**config.mk**
```make
export PLATFORM = asap7
export DESIGN_NAME = field_select_fsm_flat
export DESIGN_NICKNAME = d
export VERILOG_FILES = /design/src/rtl/clock_ui_pkg.sv /design/src/rtl/field_select_fsm_if.sv /design/src/rtl/blink_gen.sv /design/src/rtl/field_select_fsm.sv /design/src/flat_wrapper.sv
export SDC_FILE = /design/constraint.sdc
export NUM_CORES = 1
export LEC_CHECK = 0
export ABC_AREA = 1
export BUFFER_PORTS_ARGS = -buffer_cell BUFx2_ASAP7_75t_R
export CAP_MARGIN = 30
export CELL_PAD_IN_SITES_DETAIL_PLACEMENT = 1
export CELL_PAD_IN_SITES_GLOBAL_PLACEMENT = 2
export CORE_UTILIZATION = 42
export CORNER = TC
export DETAILED_ROUTE_END_ITERATION = 8
export PLACE_DENSITY_LB_ADDON = 0.1
export SLEW_MARGIN = 40
export SYNTH_ARGS = -nofsm -noshare
export SYNTH_HDL_FRONTEND = slang
export SYNTH_SLANG_ARGS = --single-unit
```
**constraint.sdc**
```tcl
# times in ps, capacitances in fF
create_clock -name clk -period 365 [get_ports clk]
set_clock_uncertainty 5 [all_clocks]
set_input_delay 18.25 -clock clk [delete_from_list [all_inputs] [get_ports clk]]
set_output_delay 18.25 -clock clk [all_outputs]
set_load 5 [all_outputs]
```
**src/rtl/clock_ui_pkg.sv**
```systemverilog
// Shared types and defaults for the clock-setting UI controllers.
// No logic here: state encoding, default timing constants and a width helper.
package clock_ui_pkg;

    typedef enum logic [1:0] {
        IDLE = 2'b00,
        EDIT = 2'b01,
        DONE = 2'b10
    } state_t;

    localparam int BLINK_HALF_DEF = 25_000_000;
    localparam int TIMEOUT_DEF    = 500_000_000;

    // Counter/index width for a range of n values; never narrower than 1 bit.
    function automatic int width_of(input int n);
        return (n > 1) ? $clog2(n) : 1;
    endfunction

endpackage

```
**src/rtl/field_select_fsm_if.sv**
```systemverilog
// Button-pulse inputs and field-select outputs of the clock-setting UI.
// Pure wiring: no latency, no backpressure (single-cycle pulses, never stalled).
interface field_select_fsm_if
    import clock_ui_pkg::*;
#(
    parameter int NUM_FIELDS = 6
) ();
    localparam int FW = width_of(NUM_FIELDS);

    logic                  edit_req;
    logic                  next_req;
    logic                  prev_req;
    logic [FW-1:0]         field;
    logic [NUM_FIELDS-1:0] field_sel;
    logic                  editing;
    logic                  blink;
    logic                  commit;
    logic                  abort;

    modport master (
        output edit_req, next_req, prev_req,
        input  field, field_sel, editing, blink, commit, abort
    );

    modport slave (
        input  edit_req, next_req, prev_req,
        output field, field_sel, editing, blink, commit, abort
    );

endinterface

```
**src/rtl/blink_gen.sv**
```systemverilog
// Square-wave blink enable, HALF cycles per phase, restartable to the visible phase.
// Latency 1 cycle from en/restart to blink; no backpressure.
module blink_gen
    import clock_ui_pkg::*;
#(
    parameter int HALF = BLINK_HALF_DEF
) (
    input  logic clk,
    input  logic reset_n,
    input  logic en,
    input  logic restart,
    output logic blink
);
    localparam int            CW       = width_of(HALF);
    localparam logic [CW-1:0] CNT_LAST = CW'(HALF - 1);

    logic [CW-1:0] cnt;

    always_ff @(posedge clk or negedge reset_n) begin
        if (!reset_n) begin
            cnt   <= '0;
            blink <= 1'b0;
        end else if (!en) begin
            cnt   <= '0;
            blink <= 1'b0;
        end else if (restart) begin
            cnt   <= '0;
            blink <= 1'b1;
        end else if (cnt == CNT_LAST) begin
            cnt   <= '0;
            blink <= ~blink;
        end else begin
            cnt   <= cnt + CW'(1);
        end
    end

endmodule

```
**src/rtl/field_select_fsm.sv**
```systemverilog
// Edit-mode controller: cursor over NUM_FIELDS fields, blink, commit/timeout abort.
// Latency 1 cycle request-to-output, all outputs registered; no backpressure.
module field_select_fsm
    import clock_ui_pkg::*;
#(
    parameter int NUM_FIELDS = 6,
    parameter int BLINK_HALF = BLINK_HALF_DEF,
    parameter int TIMEOUT    = TIMEOUT_DEF
) (
    input logic               clk,
    input logic               reset_n,
    field_select_fsm_if.slave bus
);
    localparam int            FW           = width_of(NUM_FIELDS);
    localparam int            TW           = width_of(TIMEOUT);
    localparam logic [FW-1:0] LAST_FIELD   = FW'(NUM_FIELDS - 1);
    localparam logic [TW-1:0] TIMEOUT_LAST = TW'(TIMEOUT - 1);

    state_t                state;
    state_t                state_nxt;
    logic [FW-1:0]         field_q;
    logic [FW-1:0]         field_nxt;
    logic [NUM_FIELDS-1:0] field_sel_q;
    logic [NUM_FIELDS-1:0] field_sel_nxt;
    logic [TW-1:0]         tcnt;
    logic [TW-1:0]         tcnt_nxt;
    logic                  editing_q;
    logic                  commit_q;
    logic                  commit_nxt;
    logic                  abort_q;
    logic                  abort_nxt;
    logic                  activity;
    logic                  expired;
    logic                  blink_restart;
    logic                  blink_w;

    assign activity = (state == EDIT) && (bus.edit_req || bus.next_req || bus.prev_req);
    assign expired  = (state == EDIT) && (tcnt == TIMEOUT_LAST);

    always_ff @(posedge clk or negedge reset_n) begin
        if (!reset_n) begin
            state       <= IDLE;
            field_q     <= '0;
            field_sel_q <= '0;
            tcnt        <= '0;
            editing_q   <= 1'b0;
            commit_q    <= 1'b0;
            abort_q     <= 1'b0;
        end else begin
            state       <= state_nxt;
            field_q     <= field_nxt;
            field_sel_q <= field_sel_nxt;
            tcnt        <= tcnt_nxt;
            editing_q   <= (state_nxt == EDIT);
            commit_q    <= commit_nxt;
            abort_q     <= abort_nxt;
        end
    end

    always_comb begin
        state_nxt     = state;
        field_nxt     = field_q;
        commit_nxt    = 1'b0;
        abort_nxt     = 1'b0;
        blink_restart = 1'b0;

        unique case (state)
            IDLE: begin
                if (bus.edit_req) begin
                    state_nxt     = EDIT;
                    field_nxt     = '0;
                    blink_restart = 1'b1;
                end
            end
            EDIT: begin
                if (bus.edit_req) begin
                    state_nxt  = DONE;
                    commit_nxt = 1'b1;
                end else if (expired) begin
                    state_nxt = IDLE;
                    abort_nxt = 1'b1;
                end else if (bus.next_req ^ bus.prev_req) begin
                    // A move restarts the blink so the new field is shown at once.
                    blink_restart = 1'b1;
                    if (bus.next_req) begin
                        field_nxt = (field_q == LAST_FIELD) ? '0 : field_q + FW'(1);
                    end else begin
                        field_nxt = (field_q == '0) ? LAST_FIELD : field_q - FW'(1);
                    end
                end
            end
            DONE: begin
                state_nxt = IDLE;
            end
            default: begin
                state_nxt = IDLE;
            end
        endcase

        // Counts idle cycles spent in EDIT; zero on entry, on activity and outside EDIT.
        tcnt_nxt = '0;
        if ((state == EDIT) && (state_nxt == EDIT) && !activity) begin
            tcnt_nxt = tcnt + TW'(1);
        end

        field_sel_nxt = '0;
        if (state_nxt == EDIT) begin
            field_sel_nxt = NUM_FIELDS'(1) << field_nxt;
        end
    end

    blink_gen #(
        .HALF(BLINK_HALF)
    ) u_blink_gen (
        .clk     (clk),
        .reset_n (reset_n),
        .en      (state_nxt == EDIT),
        .restart (blink_restart),
        .blink   (blink_w)
    );

    assign bus.field     = field_q;
    assign bus.field_sel = field_sel_q;
    assign bus.editing   = editing_q;
    assign bus.blink     = blink_w;
    assign bus.commit    = commit_q;
    assign bus.abort     = abort_q;

endmodule

```
**src/flat_wrapper.sv**
```systemverilog
// flat-port wrapper written by rule: the top's interface ports become plain ports
module field_select_fsm_flat import clock_ui_pkg::*;
#(
    parameter int NUM_FIELDS = 6,
    parameter int BLINK_HALF = BLINK_HALF_DEF,
    parameter int TIMEOUT    = TIMEOUT_DEF
)
  (clk, reset_n, bus_edit_req, bus_next_req, bus_prev_req, bus_field, bus_field_sel, bus_editing, bus_blink, bus_commit, bus_abort);
  field_select_fsm_if #(.NUM_FIELDS(NUM_FIELDS)) bus_i ();
  input logic clk;
  input logic reset_n;
  input wire logic [$bits(bus_i.edit_req)-1:0] bus_edit_req;
  input wire logic [$bits(bus_i.next_req)-1:0] bus_next_req;
  input wire logic [$bits(bus_i.prev_req)-1:0] bus_prev_req;
  output wire logic [$bits(bus_i.field)-1:0] bus_field;
  output wire logic [$bits(bus_i.field_sel)-1:0] bus_field_sel;
  output wire logic [$bits(bus_i.editing)-1:0] bus_editing;
  output wire logic [$bits(bus_i.blink)-1:0] bus_blink;
  output wire logic [$bits(bus_i.commit)-1:0] bus_commit;
  output wire logic [$bits(bus_i.abort)-1:0] bus_abort;
  assign bus_i.edit_req = bus_edit_req;
  assign bus_i.next_req = bus_next_req;
  assign bus_i.prev_req = bus_prev_req;
  assign bus_field = bus_i.field;
  assign bus_field_sel = bus_i.field_sel;
  assign bus_editing = bus_i.editing;
  assign bus_blink = bus_i.blink;
  assign bus_commit = bus_i.commit;
  assign bus_abort = bus_i.abort;
  field_select_fsm #(.NUM_FIELDS(NUM_FIELDS), .BLINK_HALF(BLINK_HALF), .TIMEOUT(TIMEOUT)) u_core (.clk(clk), .reset_n(reset_n), .bus(bus_i));
endmodule
```
==> out/results.txt, run 1 <==
The busiest metal layer after global routing was M2. The tools report the number of sinks driven by the clock tree as 67. Of the total power, combinational logic draws 32.3%.

Setup repair after global routing left no endpoint under its margin. Of the total power, the clock network draws 35.6%. The first global-routing pass estimated 1.79 mm of wire. In this run the power density over the cells is 7000 nW/um^2. The count of yosys warnings during synthesis was 1; the clock latency of the later-clocked register in the worst-skew pair was 63 ps.

The number of buffers inserted during clock tree synthesis is 9. Dividing the detail-routed via count by the number of cells gives 6.02. The floorplan has 43 rows.

After synthesis, the mean cell area works out to 0.135 sq um. For the worst flop-to-flop path, the logic depth is 11. The run finished with clean final reports.

For this design the static power due to leakage is 45.5 nW. The logs give 406 ps for the data required time of the critical path and 384 ps for the data arrival time of the critical path. Total track usage: 7.34%.

In this run the vertical extent of the chip is 13.8 microns. In this run the cell area of the synthesized design comes to 58.7 sq um. The number of violations reported at the end of detailed-routing iteration 0 is 47, and the post-synthesis sequential element count is 67. After synthesis, flip-flops and latches occupy 43.3% of the total area. The H-tree was split into 3 levels. Setup slack on the worst reg-to-reg path comes out at 22 ps. Global routing used 14.0% of the available M3 tracks.

Dividing the detail-routed wire length by the instance count gives 1.71 microns. Count of nets left with antenna violations after detail routing: 0. The overall overflow remaining after global route was 0.

The cell-internal power is 0.000285 W, and the slew at the pin with the worst max-slew slack is 102 ps. Area of the placeable core: 137 sq um. At the end of the flow, the number of nets in the layout was 547. The top cell family by delay on the critical path was simple AND/OR/NAND/NOR gates. Max-capacitance violation count: 0.

For the count of final hold-check violations, the log shows 0. The number of optimization iterations in the first detailed-route pass is 2. In the synthesized netlist, the number of instances is 434. After legalization and detailed placement, the total HPWL measured 823 microns.

Maximum clock frequency: 2920 MHz. The worst register-to-register path begins at u_core.tcnt[0]. The die width works out to 13.8 microns.

The worst path uses 93.9% of the clock period. Via count of the first global-routing pass: 3701. The cell chosen for the clock root was BUFx4_ASAP7_75t_R. The critical path buffer and inverter count came out at 1. The largest single stage delay on the critical path is 78 ps.

The area growth from synthesis to layout is 16.3%. The worst setup path is of the reg -> reg kind. The number of pins with negative max-slew slack in the final report came out at 0. Traced cell by cell, the critical path runs through NOR2x2 -> NAND2x2 -> NOR2x2 -> AND2x2 -> NAND2x1 -> NOR2x1 -> INVx1 -> NOR2x1 -> NAND2x1 -> NAND2x1 -> NOR2x1. The count of port buffers added during placement was 17; the total net switching power was 0.000193 W.

The ratio of cells with drive above 1 in the final layout was 20.3%; the fraction of M2 tracks used by global routing was 18.1%. The run gives 68.1% as the relative max-transition margin. The logs give 0 for the total of endpoints with negative setup slack in the final report and 0 ps for the total negative setup slack. The largest fanout on the critical path was 4. The worst setup path is captured at a flop. Class of the most critical hold timing path: in -> async. Clock-pin slew was measured on the worst setup and hold paths at 21 ps. Cells fill 49.9% of the core in the end. Entering global routing, the biggest net connects 30 pins. The worst setup path is launched from a flop. The initial utilization of the core area, before any placement, comes to 42.9%. The worst path in the final design needs a cycle of 343 ps, including I/O delays and setup. After synthesis, the netlist uses 27 different library cells. The diode insertion count for antenna repair is 0, and the maximum vdd ir drop is 2.71 mV. 18 I/O pins were placed.

The sequential share of power was 32.1%. The logs give 0.538 for the last weighted congestion value of the routability-driven placer and 3813 for the via total after detailed routing. Wires add up to 1.08 mm.

TritonCTS built the clock tree. Endpoint of the lowest-slack register-to-register path: u_core.tcnt[24]. The post-detailed-route DRC marker count was 0; the area enclosed by the die boundary was 191 sq um. The slowest stage of the critical path is the DFFASRHQNx1_ASAP7_75t_R cell. Net switching is 40.4% of the power.

The M4 layer usage reported by global route was 1.98%. The longest clock path from root to sink contains 2 buffers.
state kept, by name, summed over array words and instances, names as in the netlist:
| register | count |
|---|---|
| u_core.bus.abort | 1 |
| u_core.bus.field | 3 |
| u_core.bus.commit | 1 |
| u_core.tcnt | 29 |
| u_core.u_blink_gen.cnt | 25 |
| u_core.u_blink_gen.blink | 1 |
| u_core.bus.field_sel | 6 |
| u_core.state | 1 |
power groups by stage:
stage / Combinational, W / Sequential, W / Clock (W)
after global placement: 0.000153 / 0.000157 / 0
final: 0.000154 / 0.000153 / 0.000170
after floorplan: 0.000125 / 0.000156 / 0
after CTS: 0.000156 / 0.000154 / 0.000173
after global routing: 0.000163 / 0.000154 / 0.000180
after detailed placement: 0.000154 / 0.000158 / 0
cell usage in the layout, fill, tap and decap left out, types with 3 or more instances in the layout:
master,synthesis,final
NAND2x1_ASAP7_75t_R,70,70
DFFASRHQNx1_ASAP7_75t_R,67,67
TIEHIx1_ASAP7_75t_R,1,67
NOR2x1_ASAP7_75t_R,64,64
INVx1_ASAP7_75t_R,62,62
AND3x1_ASAP7_75t_R,32,32
BUFx2_ASAP7_75t_R,0,28
AND2x2_ASAP7_75t_R,23,23
OAI21x1_ASAP7_75t_R,21,21
AOI21x1_ASAP7_75t_R,17,17
OR3x1_ASAP7_75t_R,11,11
BUFx4_ASAP7_75t_R,0,9
NAND3x1_ASAP7_75t_R,8,8
XOR2x2_ASAP7_75t_R,8,8
BUFx3_ASAP7_75t_R,0,8
OA21x2_ASAP7_75t_R,7,7
AO21x1_ASAP7_75t_R,6,6
NOR3x1_ASAP7_75t_R,5,5
AND4x1_ASAP7_75t_R,5,5
NAND2x2_ASAP7_75t_R,4,4
NOR2x2_ASAP7_75t_R,3,3
INVx3_ASAP7_75t_R,3,3
XNOR2x2_ASAP7_75t_R,3,3
OR2x2_ASAP7_75t_R,3,3
AND3x4_ASAP7_75t_R,3,3
worst reg2reg max path: cells and delay by family, from the launching register on:
kind	cells	stage delay [ps]
AND/OR/NAND/NOR	10	218
flip-flops	1	78
buffers and inverters	1	25
cell type report:
type	instances	area, sq um
clock buffers	16	1.90
fillers	967	68.5
inverters	68	3.13
multi-input cells	294	29.5
flip-flops and latches	67	25.4
well taps	86	2.51
tie cells	67	2.93
repair buffers	35	2.81
metrics by stage:
| step | power [W] | std cells | cell area (sq um) | hold WS (ps) | setup slack [ps] |
|---|---|---|---|---|---|
| final | 0.000477 | 633 | 68.2 | 8.59 | 22.2 |
| after global routing | 0.000498 | 633 | 68.2 | 7.12 | 8.82 |
| after CTS | 0.000482 | 633 | 68.2 | 7.24 | 24.2 |
| after detailed placement | 0.000312 | 609 | 65.7 | 50.7 | 25.9 |
| after global placement | 0.000311 | 609 | 65.7 | 50.4 | 34.8 |
| after floorplan | 0.000282 | 500 | 61.5 | -7.91 | 30.4 |
layer usage:
metal  part of all wire (%)  up-vias  wire length (microns)
M1                        -     1503                      -
M7                        0        -                      0
M4                      4.7       15                     51
M3                       48      110                    522
M6                        0        0                      0
M2                       46     2185                    494
M5                      1.5        0                     16
Yosys cell counts, drive strengths merged:
master	number	area, sq um
XNOR2	3	0.481
TIEHI	1	0.0437
NAND2	74	6.71
XOR2	8	1.28
AO21	6	0.525
AND3	35	3.41
OR4	1	0.102
OAI21	21	2.45
BUF	4	0.554
NOR3	5	0.802
NOR2	67	6.04
AOI21	17	1.98
OA21	7	0.714
AND2	23	2.01
OR3	11	0.962
OR2	3	0.262
DFFASRHQN	67	25.4
NAND3	8	1.28
INV	68	3.13
AND4	5	0.510
how the worst max path moves through the flow:
stage                                      end           start  cells past startpoint  slack, ps
floorplan                      u_core.tcnt[16]  u_core.tcnt[0]                     11         30
global route                   u_core.tcnt[24]  u_core.tcnt[0]                     11          9
CTS                            u_core.tcnt[24]  u_core.tcnt[0]                     11         24
finish                         u_core.tcnt[24]  u_core.tcnt[0]                     11         22
detailed placement  u_core.u_blink_gen.cnt[21]  u_core.tcnt[0]                     11         26
global placement               u_core.tcnt[24]  u_core.tcnt[0]                     11         35
timing repair:
item,CTS,global route
setup buffers,0,0
gates resized for setup,0,0
hold buffers,8,0
setup endpoints to repair,0,0
hold endpoints to repair,41,0
cells by family after synthesis:
group	count (synthesis)	share of synthesized area [%]
compound gates	51	9.67
simple gates	232	37.7
buf+inv	72	6.29
other cells	1	0.0746
xor+xnor	11	3.01
flops	67	43.3
Note: power is estimated with default switching activity, not from simulation.
==> inputs of run 2 (changes only) <==
==> constraint.sdc (replaced) <==
# times in ps, capacitances in fF
create_clock -name clk -period 350 [get_ports clk]
set_clock_uncertainty 5 [all_clocks]
set_input_delay 17.5 -clock clk [delete_from_list [all_inputs] [get_ports clk]]
set_output_delay 17.5 -clock clk [all_outputs]
set_load 10 [all_outputs]
==> run 2 against run 1 <==
- cell area is 1.8% higher
- global-route usage is 0.16 points higher
- sequential power is 5% higher
- worst hold slack worse by 1.3 ps
- total power is 8.1% higher
- wire length is 3.1% higher
- combinational power is 23% higher
- die area stayed put
- critical path type unchanged
==> out/results.txt, run 2 (synthesized netlist as in run 1, its figures left out) <==
The tools report the total track usage as 7.50%. Count of final hold-check violations: 0. In the layout the commonest cells are NAND2x1_ASAP7_75t_R, DFFASRHQNx1_ASAP7_75t_R, TIEHIx1_ASAP7_75t_R. u_core.tcnt holds more flip-flops than any other register.

Area enclosed by the die boundary: 191 sq um. Total wire length after detailed routing: 1.12 mm. The worst setup path is launched from a flop.

The tools report the post-layout total power as 0.000516 W. The run gives 45 microns as the length of routed M4 wiring. No sink is reached through more buffers than the 2 on the longest clock path. Headroom to the max-slew limit came out at 77.2%. Clock tree synthesis selected as its root buffer the cell BUFx4_ASAP7_75t_R. The clock edge transition at the registers on the reported setup and hold paths came out at 24 ps. For the worst-skew pair, the clock arrives at the later sink with an insertion delay of 64 ps.

The largest net degree at the start of global routing was 23. The first global-routing pass estimated 1.84 mm of wire. Number of fillers in the final layout: 962. TritonCTS built the clock tree. The M2 routed wirelength after detailed routing is 514 microns, and the register area is 25.4 sq um. For the number of pins with negative max-slew slack in the final report, the log shows 0. On the critical path, the stage with the largest delay is an instance of DFFASRHQNx1_ASAP7_75t_R. The worst setup path is captured at a flop. In the routed design, unresolved DRC markers number 0. Buffers placed on the I/O ports in this run total 17.

Data arrives at the worst endpoint at 377 ps. For this run, the detailed router's first-pass iteration total came to 4. The tightest min-delay check is of the in -> async type. The estimated wirelength of the detail-placed design came out at 855 microns.

The run gives 3.12 mV as the maximum vdd ir drop. The tools report the non-filler instance count after layout as 644. Along the worst path, the maximum fanout reaches 6. The amount of wire on M3 after detailed routing is 539 microns, and the diode insertion count for antenna repair is 0. For the area of the placeable core, the log shows 137 sq um. The via count of the first global-routing pass was 3800; the clock period minus worst slack was 334 ps. The most frequent standard cell in the layout excluding fill and tap cells was NAND2x1_ASAP7_75t_R. In the final design database the tool counted 558 nets. Setup repair after global routing left no endpoint under its margin.

The run finished with clean final reports. Dividing total power by cell area gives a power density of 7430 nW/um^2. The run gives 66.6 sq um as the instance area at placement.

The number of flip-flops in the largest register was 29; the total of endpoints with negative setup slack in the final report was 0. Total negative setup slack: 0 ps. After detailed routing, the number of vias per cell comes to 5.96. In this run, CTS created clock tree buffers numbering 9. The startpoint-to-endpoint class of the critical path is reg -> reg.

The area taken by multi-input logic gates was 29.5 sq um. The last weighted congestion value of the routability-driven placer is 0.528. Measured along the x axis, the die boundary spans 13.8 microns. After floorplanning, the core was divided into 43 placement rows. The run gives 67 as the number of sinks driven by the clock tree.

For this run the aggregate overflow at the end of global routing stands at 0. In this run the register-to-register setup slack is 16 ps. Post-placement cell count: 616. At the pin with the least slew margin, the transition time is 73.1 ps. Compared with the post-synthesis result, the final layout area differs by 18.3%. The maximum clock frequency is 2990 MHz.

The critical path goes through NOR2x2 -> NAND2x2 -> NOR2x2 -> NAND2x2 -> INVx3 -> AOI21x1 -> BUFx3 -> NAND2x2 -> BUFx4f -> NOR2x1 -> OA21x2. The data required time of the critical path was 393 ps; the I/O pin count was 18. The tool flagged a number of max-cap violations equal to 0. Among the stages of the critical path, the cell type that occurs most often is NAND2x2_ASAP7_75t_R. With fillers left out, the area of the finished cells amounts to 69.4 sq um. Once the floorplan was initialized, standard cells occupied 42.9% of the core. The average detailed-routed wire length per instance is 1.74 microns, and the count of nets left with antenna violations after detail routing is 0.

In the final layout, the share of cells above drive strength 1 is 21.9%. The worst stage delay on the critical path was 78 ps. Summed over all cells, the static leakage comes to 47.7 nW.

The detailed router finished its first iteration with 87 violations. The maximum level of the CTS H-tree was 3. Share of the cycle needed by the critical path after routing: 95.5%.

The y dimension of the die is 13.8 microns, and the via total after detailed routing is 3837.
-- run 2: critical path, delay by kind of cell, from the launching register on --
family | cells | cell delay (ps)
buffers and inverters | 3 | 67
AND/OR/NAND/NOR | 6 | 122
flip-flops | 1 | 78
AO/OA/AOI/OAI | 2 | 40
-- run 2: metal layers --
layer  vias up  share of wire (%)  GRT usage, %
M2        2179                 46          18.1
M6           0                  0             0
M5           0                1.7          2.56
M4          12                4.0          1.30
M1        1525                  -             -
M7           -                  0             0
M3         121                 48          14.7
-- run 2: metrics by stage --
step           hold WS (ps)  setup WS [ps]  util, %
2_1_floorplan         -8.66           8.07        -
3_3_place_gp           48.7           16.9     48.3
3_5_place_dp           41.0           8.42     48.8
4_1_cts                5.00           3.75     50.5
5_1_grt                6.63           1.82     50.8
6_report               7.29           15.7     50.8
-- run 2: layout make-up --
class / count / share of cell area, %
clock buffer: 11 / 1.91
clock inverter: 5 / 0.588
inverter: 68 / 4.56
multi-input combinational: 294 / 42.5
sequential: 67 / 36.6
tap: 86 / 3.61
tie: 67 / 4.22
timing repair buffer: 45 / 5.84
timing repair inverter: 1 / 0.126
-- run 2: what timing repair did --
| item | 4_1_cts | 5_1_grt |
|---|---|---|
| hold buffers | 9 | 0 |
| setup endpoints to repair | 0 | 4 |
| setup buffers | 0 | 2 |
| gates resized for setup | 0 | 3 |
| endpoints found under the hold margin | 28 | 0 |
-- run 2: worst paths after layout --
path / cells past startpoint / to / startpoint
hold reg to reg: 1 / u_core.u_blink_gen.cnt[21] / u_core.u_blink_gen.cnt[21]
max in group asynchronous: 7 / u_core.u_blink_gen.blink / reset_n
min in group clk: 4 / u_core.tcnt[0] / bus_next_req
hold / removal: 5 / u_core.tcnt[19] / reset_n
setup reg to reg: 11 / u_core.tcnt[22] / u_core.tcnt[0]
setup / recovery: 11 / u_core.tcnt[22] / u_core.tcnt[0]
-- run 2: power by group --
part	switching (W)	total (W)	internal, W
registers	0.0000123	0.000160	0.000147
clock network	0.0000904	0.000167	0.0000766
logic	0.000132	0.000189	0.0000566
total	0.000235	0.000516	0.000281
==> inputs of run 3 (changes only) <==
--- a/config.mk
+++ b/config.mk
@@ -10,11 +10,13 @@
 export CAP_MARGIN = 30
 export CELL_PAD_IN_SITES_DETAIL_PLACEMENT = 1
 export CELL_PAD_IN_SITES_GLOBAL_PLACEMENT = 2
-export CORE_UTILIZATION = 42
+export CORE_UTILIZATION = 43
 export CORNER = TC
 export DETAILED_ROUTE_END_ITERATION = 8
 export PLACE_DENSITY_LB_ADDON = 0.1
 export SLEW_MARGIN = 40
 export SYNTH_ARGS = -nofsm -noshare
 export SYNTH_HDL_FRONTEND = slang
+export SYNTH_HIERARCHICAL = 1
+export SYNTH_MINIMUM_KEEP_SIZE = 0
 export SYNTH_SLANG_ARGS = --single-unit
==> run 3 against run 2 <==
- global-route usage decreased by 0.071 points
- maximum frequency decreased by 2.8%
- first-iteration DRC count decreased by 15%
- synthesized cell count increased by 3.2%
- setup slack got worse by 9.6 ps
- flip-flop and latch count unchanged
- non-clock buffer count decreased by 1
- critical path depth increased by 1
- sequential share of layout area decreased by 1.5 points
- total power increased by 12%
- cell area increased by 4.3%
- die area increased by 2.9%
==> out/results.txt, run 3 <==
The tools report the total of endpoints with negative setup slack in the final report as 0. The average detailed-routed wire length per instance was 1.69 microns. In the routed design, unresolved DRC markers number 0. Counting every instance in the synthesized netlist gives 448.

Power spread over the standard cell area amounts to 7960 nW/um^2. For the via total after detailed routing, the log shows 3918. For the estimated wirelength of the detail-placed design, the log shows 845 microns. The tools report the leakage power of the design as 47.9 nW. The cell-internal power was 0.000324 W. Largest fanout on the critical path: 20. The worst register-to-register path begins at u_core/tcnt[5]. For the clock tree buffer depth, the log shows 2. The via count of the first global-routing pass is 3929. The layout has 967 filler cells. The clock edge transition at the registers on the reported setup and hold paths is 23 ps. For this run, the total global-route usage over all layers was measured as 7.43%. The area added between synthesis and finish was 16.7%. The run gives 0.514 as the last weighted congestion value of the routability-driven placer. DFFASRHQNx1_ASAP7_75t_R takes more of the synthesized area than any other cell.

In this run the tightest slew margin relative to its limit is 61.3%. The number of pins with negative max-slew slack in the final report was 0; the maximum vdd ir drop was 2.50 mV. The run finished with clean final reports. The cell sitting at the root of the clock tree is a BUFx4_ASAP7_75t_R. TritonCTS built the clock tree. Entering global routing, the biggest net connects 41 pins.

Yosys instantiated no cell more often than NOR2x1_ASAP7_75t_R. The register with the most flip-flops in the layout has 29 of them. In this run switching power makes up 43.8% of total power.

The die is 14.0 microns wide. The share of the cycle needed by the critical path after routing came out at 98.3%. Diode insertion count for antenna repair: 0. The most used flip-flop cell after synthesis is DFFASRHQNx1_ASAP7_75t_R.

The pre-antenna-repair detailed-routing pass consisted of 2 iterations. For the total negative setup slack, the log shows 0 ps. The register bank with the most flops was u_core/tcnt.

Clock latency of the later-clocked register in the worst-skew pair: 63 ps. The area share of the leading cell type in the synthesized netlist was 40.9%; the number of rows created at floorplan was 44. The y dimension of the die came out at 14.0 microns. The first global-routing pass estimated 1.85 mm of wire. In the layout the commonest cells are NOR2x1_ASAP7_75t_R, DFFASRHQNx1_ASAP7_75t_R, TIEHIx1_ASAP7_75t_R. Subtracting the final worst setup slack from the clock period gives 344 ps. The average cell area after synthesis is 0.139 sq um, and the part of the power in combinational logic is 38.8%.

Counting the buffers created by CTS gives 9. The launching element of the worst setup path is u_core/tcnt[5]. Based on the critical path, the design can be clocked at up to 2910 MHz. Counting distinct cell types in the post-synthesis netlist gives 34. Startpoint-to-endpoint class of the critical path: reg -> reg.

By count the netlist is led by NOR2x1_ASAP7_75t_R, DFFASRHQNx1_ASAP7_75t_R, NAND2x1_ASAP7_75t_R, INVx1_ASAP7_75t_R, AND3x1_ASAP7_75t_R. Setup slack on the worst reg-to-reg path comes out at 6 ps. For the core occupancy in the finished layout, the log shows 50.8%. The slew at the pin with the worst max-slew slack is 124 ps. The finished cells cover 72.4 sq um. Setup repair after global routing could not meet its margin everywhere. Endpoint of the lowest-slack register-to-register path: u_core/u_blink_gen/cnt[20]. After the first detailed-routing iteration, the DRC count stood at 74.

The synthesized netlist devotes 0% of its cell area to adder and majority cells. For the count of yosys warnings during synthesis, the log shows 34. Yosys attributes the largest share of cell area to DFFASRHQNx1_ASAP7_75t_R, NOR2x1_ASAP7_75t_R, NAND2x1_ASAP7_75t_R, NOR2x2_ASAP7_75t_R, INVx1_ASAP7_75t_R.

Registers are responsible for 29.9% of the overall power. The critical path ends at u_core/u_blink_gen/cnt[20]. In this run, placement finished with an instance count of 629.

The count of port buffers added during placement came out at 17. After Yosys synthesis, XOR and XNOR cells account for 3.88% of the synthesized area. The worst setup path is launched from a flop.

STA classifies the critical path endpoint as a flop. Leaving out fill and tap cells, the most frequent cell in the layout is NOR2x1_ASAP7_75t_R. The fraction of synthesis flops using an asynchronous set or reset pin was 100%; the post-place setup slack was -0.874 ps. After Yosys synthesis, and, or, nand and nor cells account for 40.3% of the synthesized area. The data required time of the critical path was 388 ps; the count of final hold-check violations was 0. The count of nets left with antenna violations once routing finished came out at 0. The share of power burned in the clock network is 31.3%. The area of the mapped netlist is 62.1 sq um, and the number of cells traversed by the worst register-to-register path is 12. The final-stage net count was 566; the non-filler instance count after layout was 653.

The run gives 0 as the overall overflow remaining after global route. For this block, the routed nets add up to 1.11 mm of wire. After layout, the worst setup slack is 6.09 ps. The area of the placeable core came out at 142 sq um.

By area, the combinational part of the netlist is dominated by simple AND/OR/NAND/NOR gates. The max-capacitance violation count was 0; the ratio of routed vias to standard cells was 6.00. The instance area at placement came out at 69.7 sq um. The post-synthesis compound-gate area fraction is 8.57%. Pin placement for this block handled 18 I/O pins. The tools report the total net switching power as 0.000252 W.

The post-synthesis sequential element count works out to 67. The worst hold path belongs to the class in -> async. Counting every sink on the clock net gives 67. The logs give 3 for the maximum level of the CTS H-tree and 382 ps for the data arrival time of the critical path.

The ratio of cells with drive above 1 in the final layout is 23.4%, and the portion of the post-synthesis area used by sequential elements is 40.9%. The starting utilization of the core area is 43.6%, and the area enclosed by the die boundary is 196 sq um.
## run 3: cell types whose count changed in the layout (fill, tap and decap cells not counted), moves of 6 or more
cell,before,now
OR3x1_ASAP7_75t_R,11,4
NAND2x1_ASAP7_75t_R,70,64
AND2x2_ASAP7_75t_R,23,15
OAI21x1_ASAP7_75t_R,21,13
INVx3_ASAP7_75t_R,7,1
NOR2x2_ASAP7_75t_R,3,21
NAND3x1_ASAP7_75t_R,8,15
## run 3: how the worst min path moves through the flow
| stage | from | to | cells after the start |
|---|---|---|---|
| finish | reset_n | u_core/bus.commit | 4 |
| global route | reset_n | u_core/tcnt[9] | 4 |
| CTS | reset_n | u_core/bus.commit | 4 |
| detailed placement | reset_n | u_core/bus.field[2] | 1 |
| global placement | reset_n | u_core/bus.field[2] | 1 |
| floorplan | reset_n | u_core/bus.abort | 0 |
## run 3: final cells by class
class	count	area (sq um)	share of cell area, %
Clock buffer	15	1.92	2.66
Inverter	65	3.05	4.21
Multi-Input combinational cell	307	32.8	45.3
Sequential cell	67	25.4	35.1
Tap cell	88	2.57	3.54
Tie cell	67	2.93	4.05
Timing Repair Buffer	44	3.75	5.18
## run 3: what timing repair did
action | in CTS | in global routing
gates resized for setup | 0 | 4
setup endpoints to repair | 0 | 40
hold buffers | 5 | 1
setup buffers | 0 | 3
endpoints found under the hold margin | 29 | 1
## run 3: power groups by stage
stage                     logic (W)  clock network [W]  registers [W]
final                      0.000224           0.000180       0.000172
after CTS                  0.000217           0.000183       0.000173
after detailed placement   0.000215                  0       0.000177
after global placement     0.000213                  0       0.000177
after global routing       0.000234           0.000191       0.000174
after floorplan            0.000196                  0       0.000172
## run 3: routing by layer
metal  GRT usage, %  wire length (microns)  share of wire, %  vias to the layer above
M6                0                      0                 0                        0
M7                0                      0                 0                        -
M3             15.9                    590                53                       83
M2             16.2                    452                41                     2254
M4             1.52                     37               3.3                       20
M1                -                      -                 -                     1561
M5             2.40                     25               2.3                        0
## run 3: worst max-delay path, stage by stage (launching register included)
cell	delay, ps
DFFASRHQNx1_ASAP7_75t_R	73
NOR2x1_ASAP7_75t_R	22
NAND2x1_ASAP7_75t_R	16
INVx1_ASAP7_75t_R	18
NAND2x2_ASAP7_75t_R	14
NOR2x1_ASAP7_75t_R	17
AOI21x1_ASAP7_75t_R	16
AOI21x1_ASAP7_75t_R	22
NOR2x2_ASAP7_75t_R	23
NOR2x2_ASAP7_75t_R	18
OAI21x1_ASAP7_75t_R	17
BUFx10_ASAP7_75t_R	35
AOI21x1_ASAP7_75t_R	20
## run 3: per-stage QoR
stage	hold WS (ps)	total power, W
after floorplan	-8.66	0.000368
after global placement	38.0	0.000390
after CTS	0.374	0.000572
after global routing	0.124	0.000599
after detailed placement	38.2	0.000392
final	1.43	0.000576
## run 3: kinds of logic (layout without fill, tap and decap cells)
family,count (synthesis),in the layout
AND/OR/NAND/NOR,243,243
flip-flops,67,67
XOR/XNOR,15,15
other,2,67
AO/OA/AOI/OAI,49,49
buffers and inverters,72,124
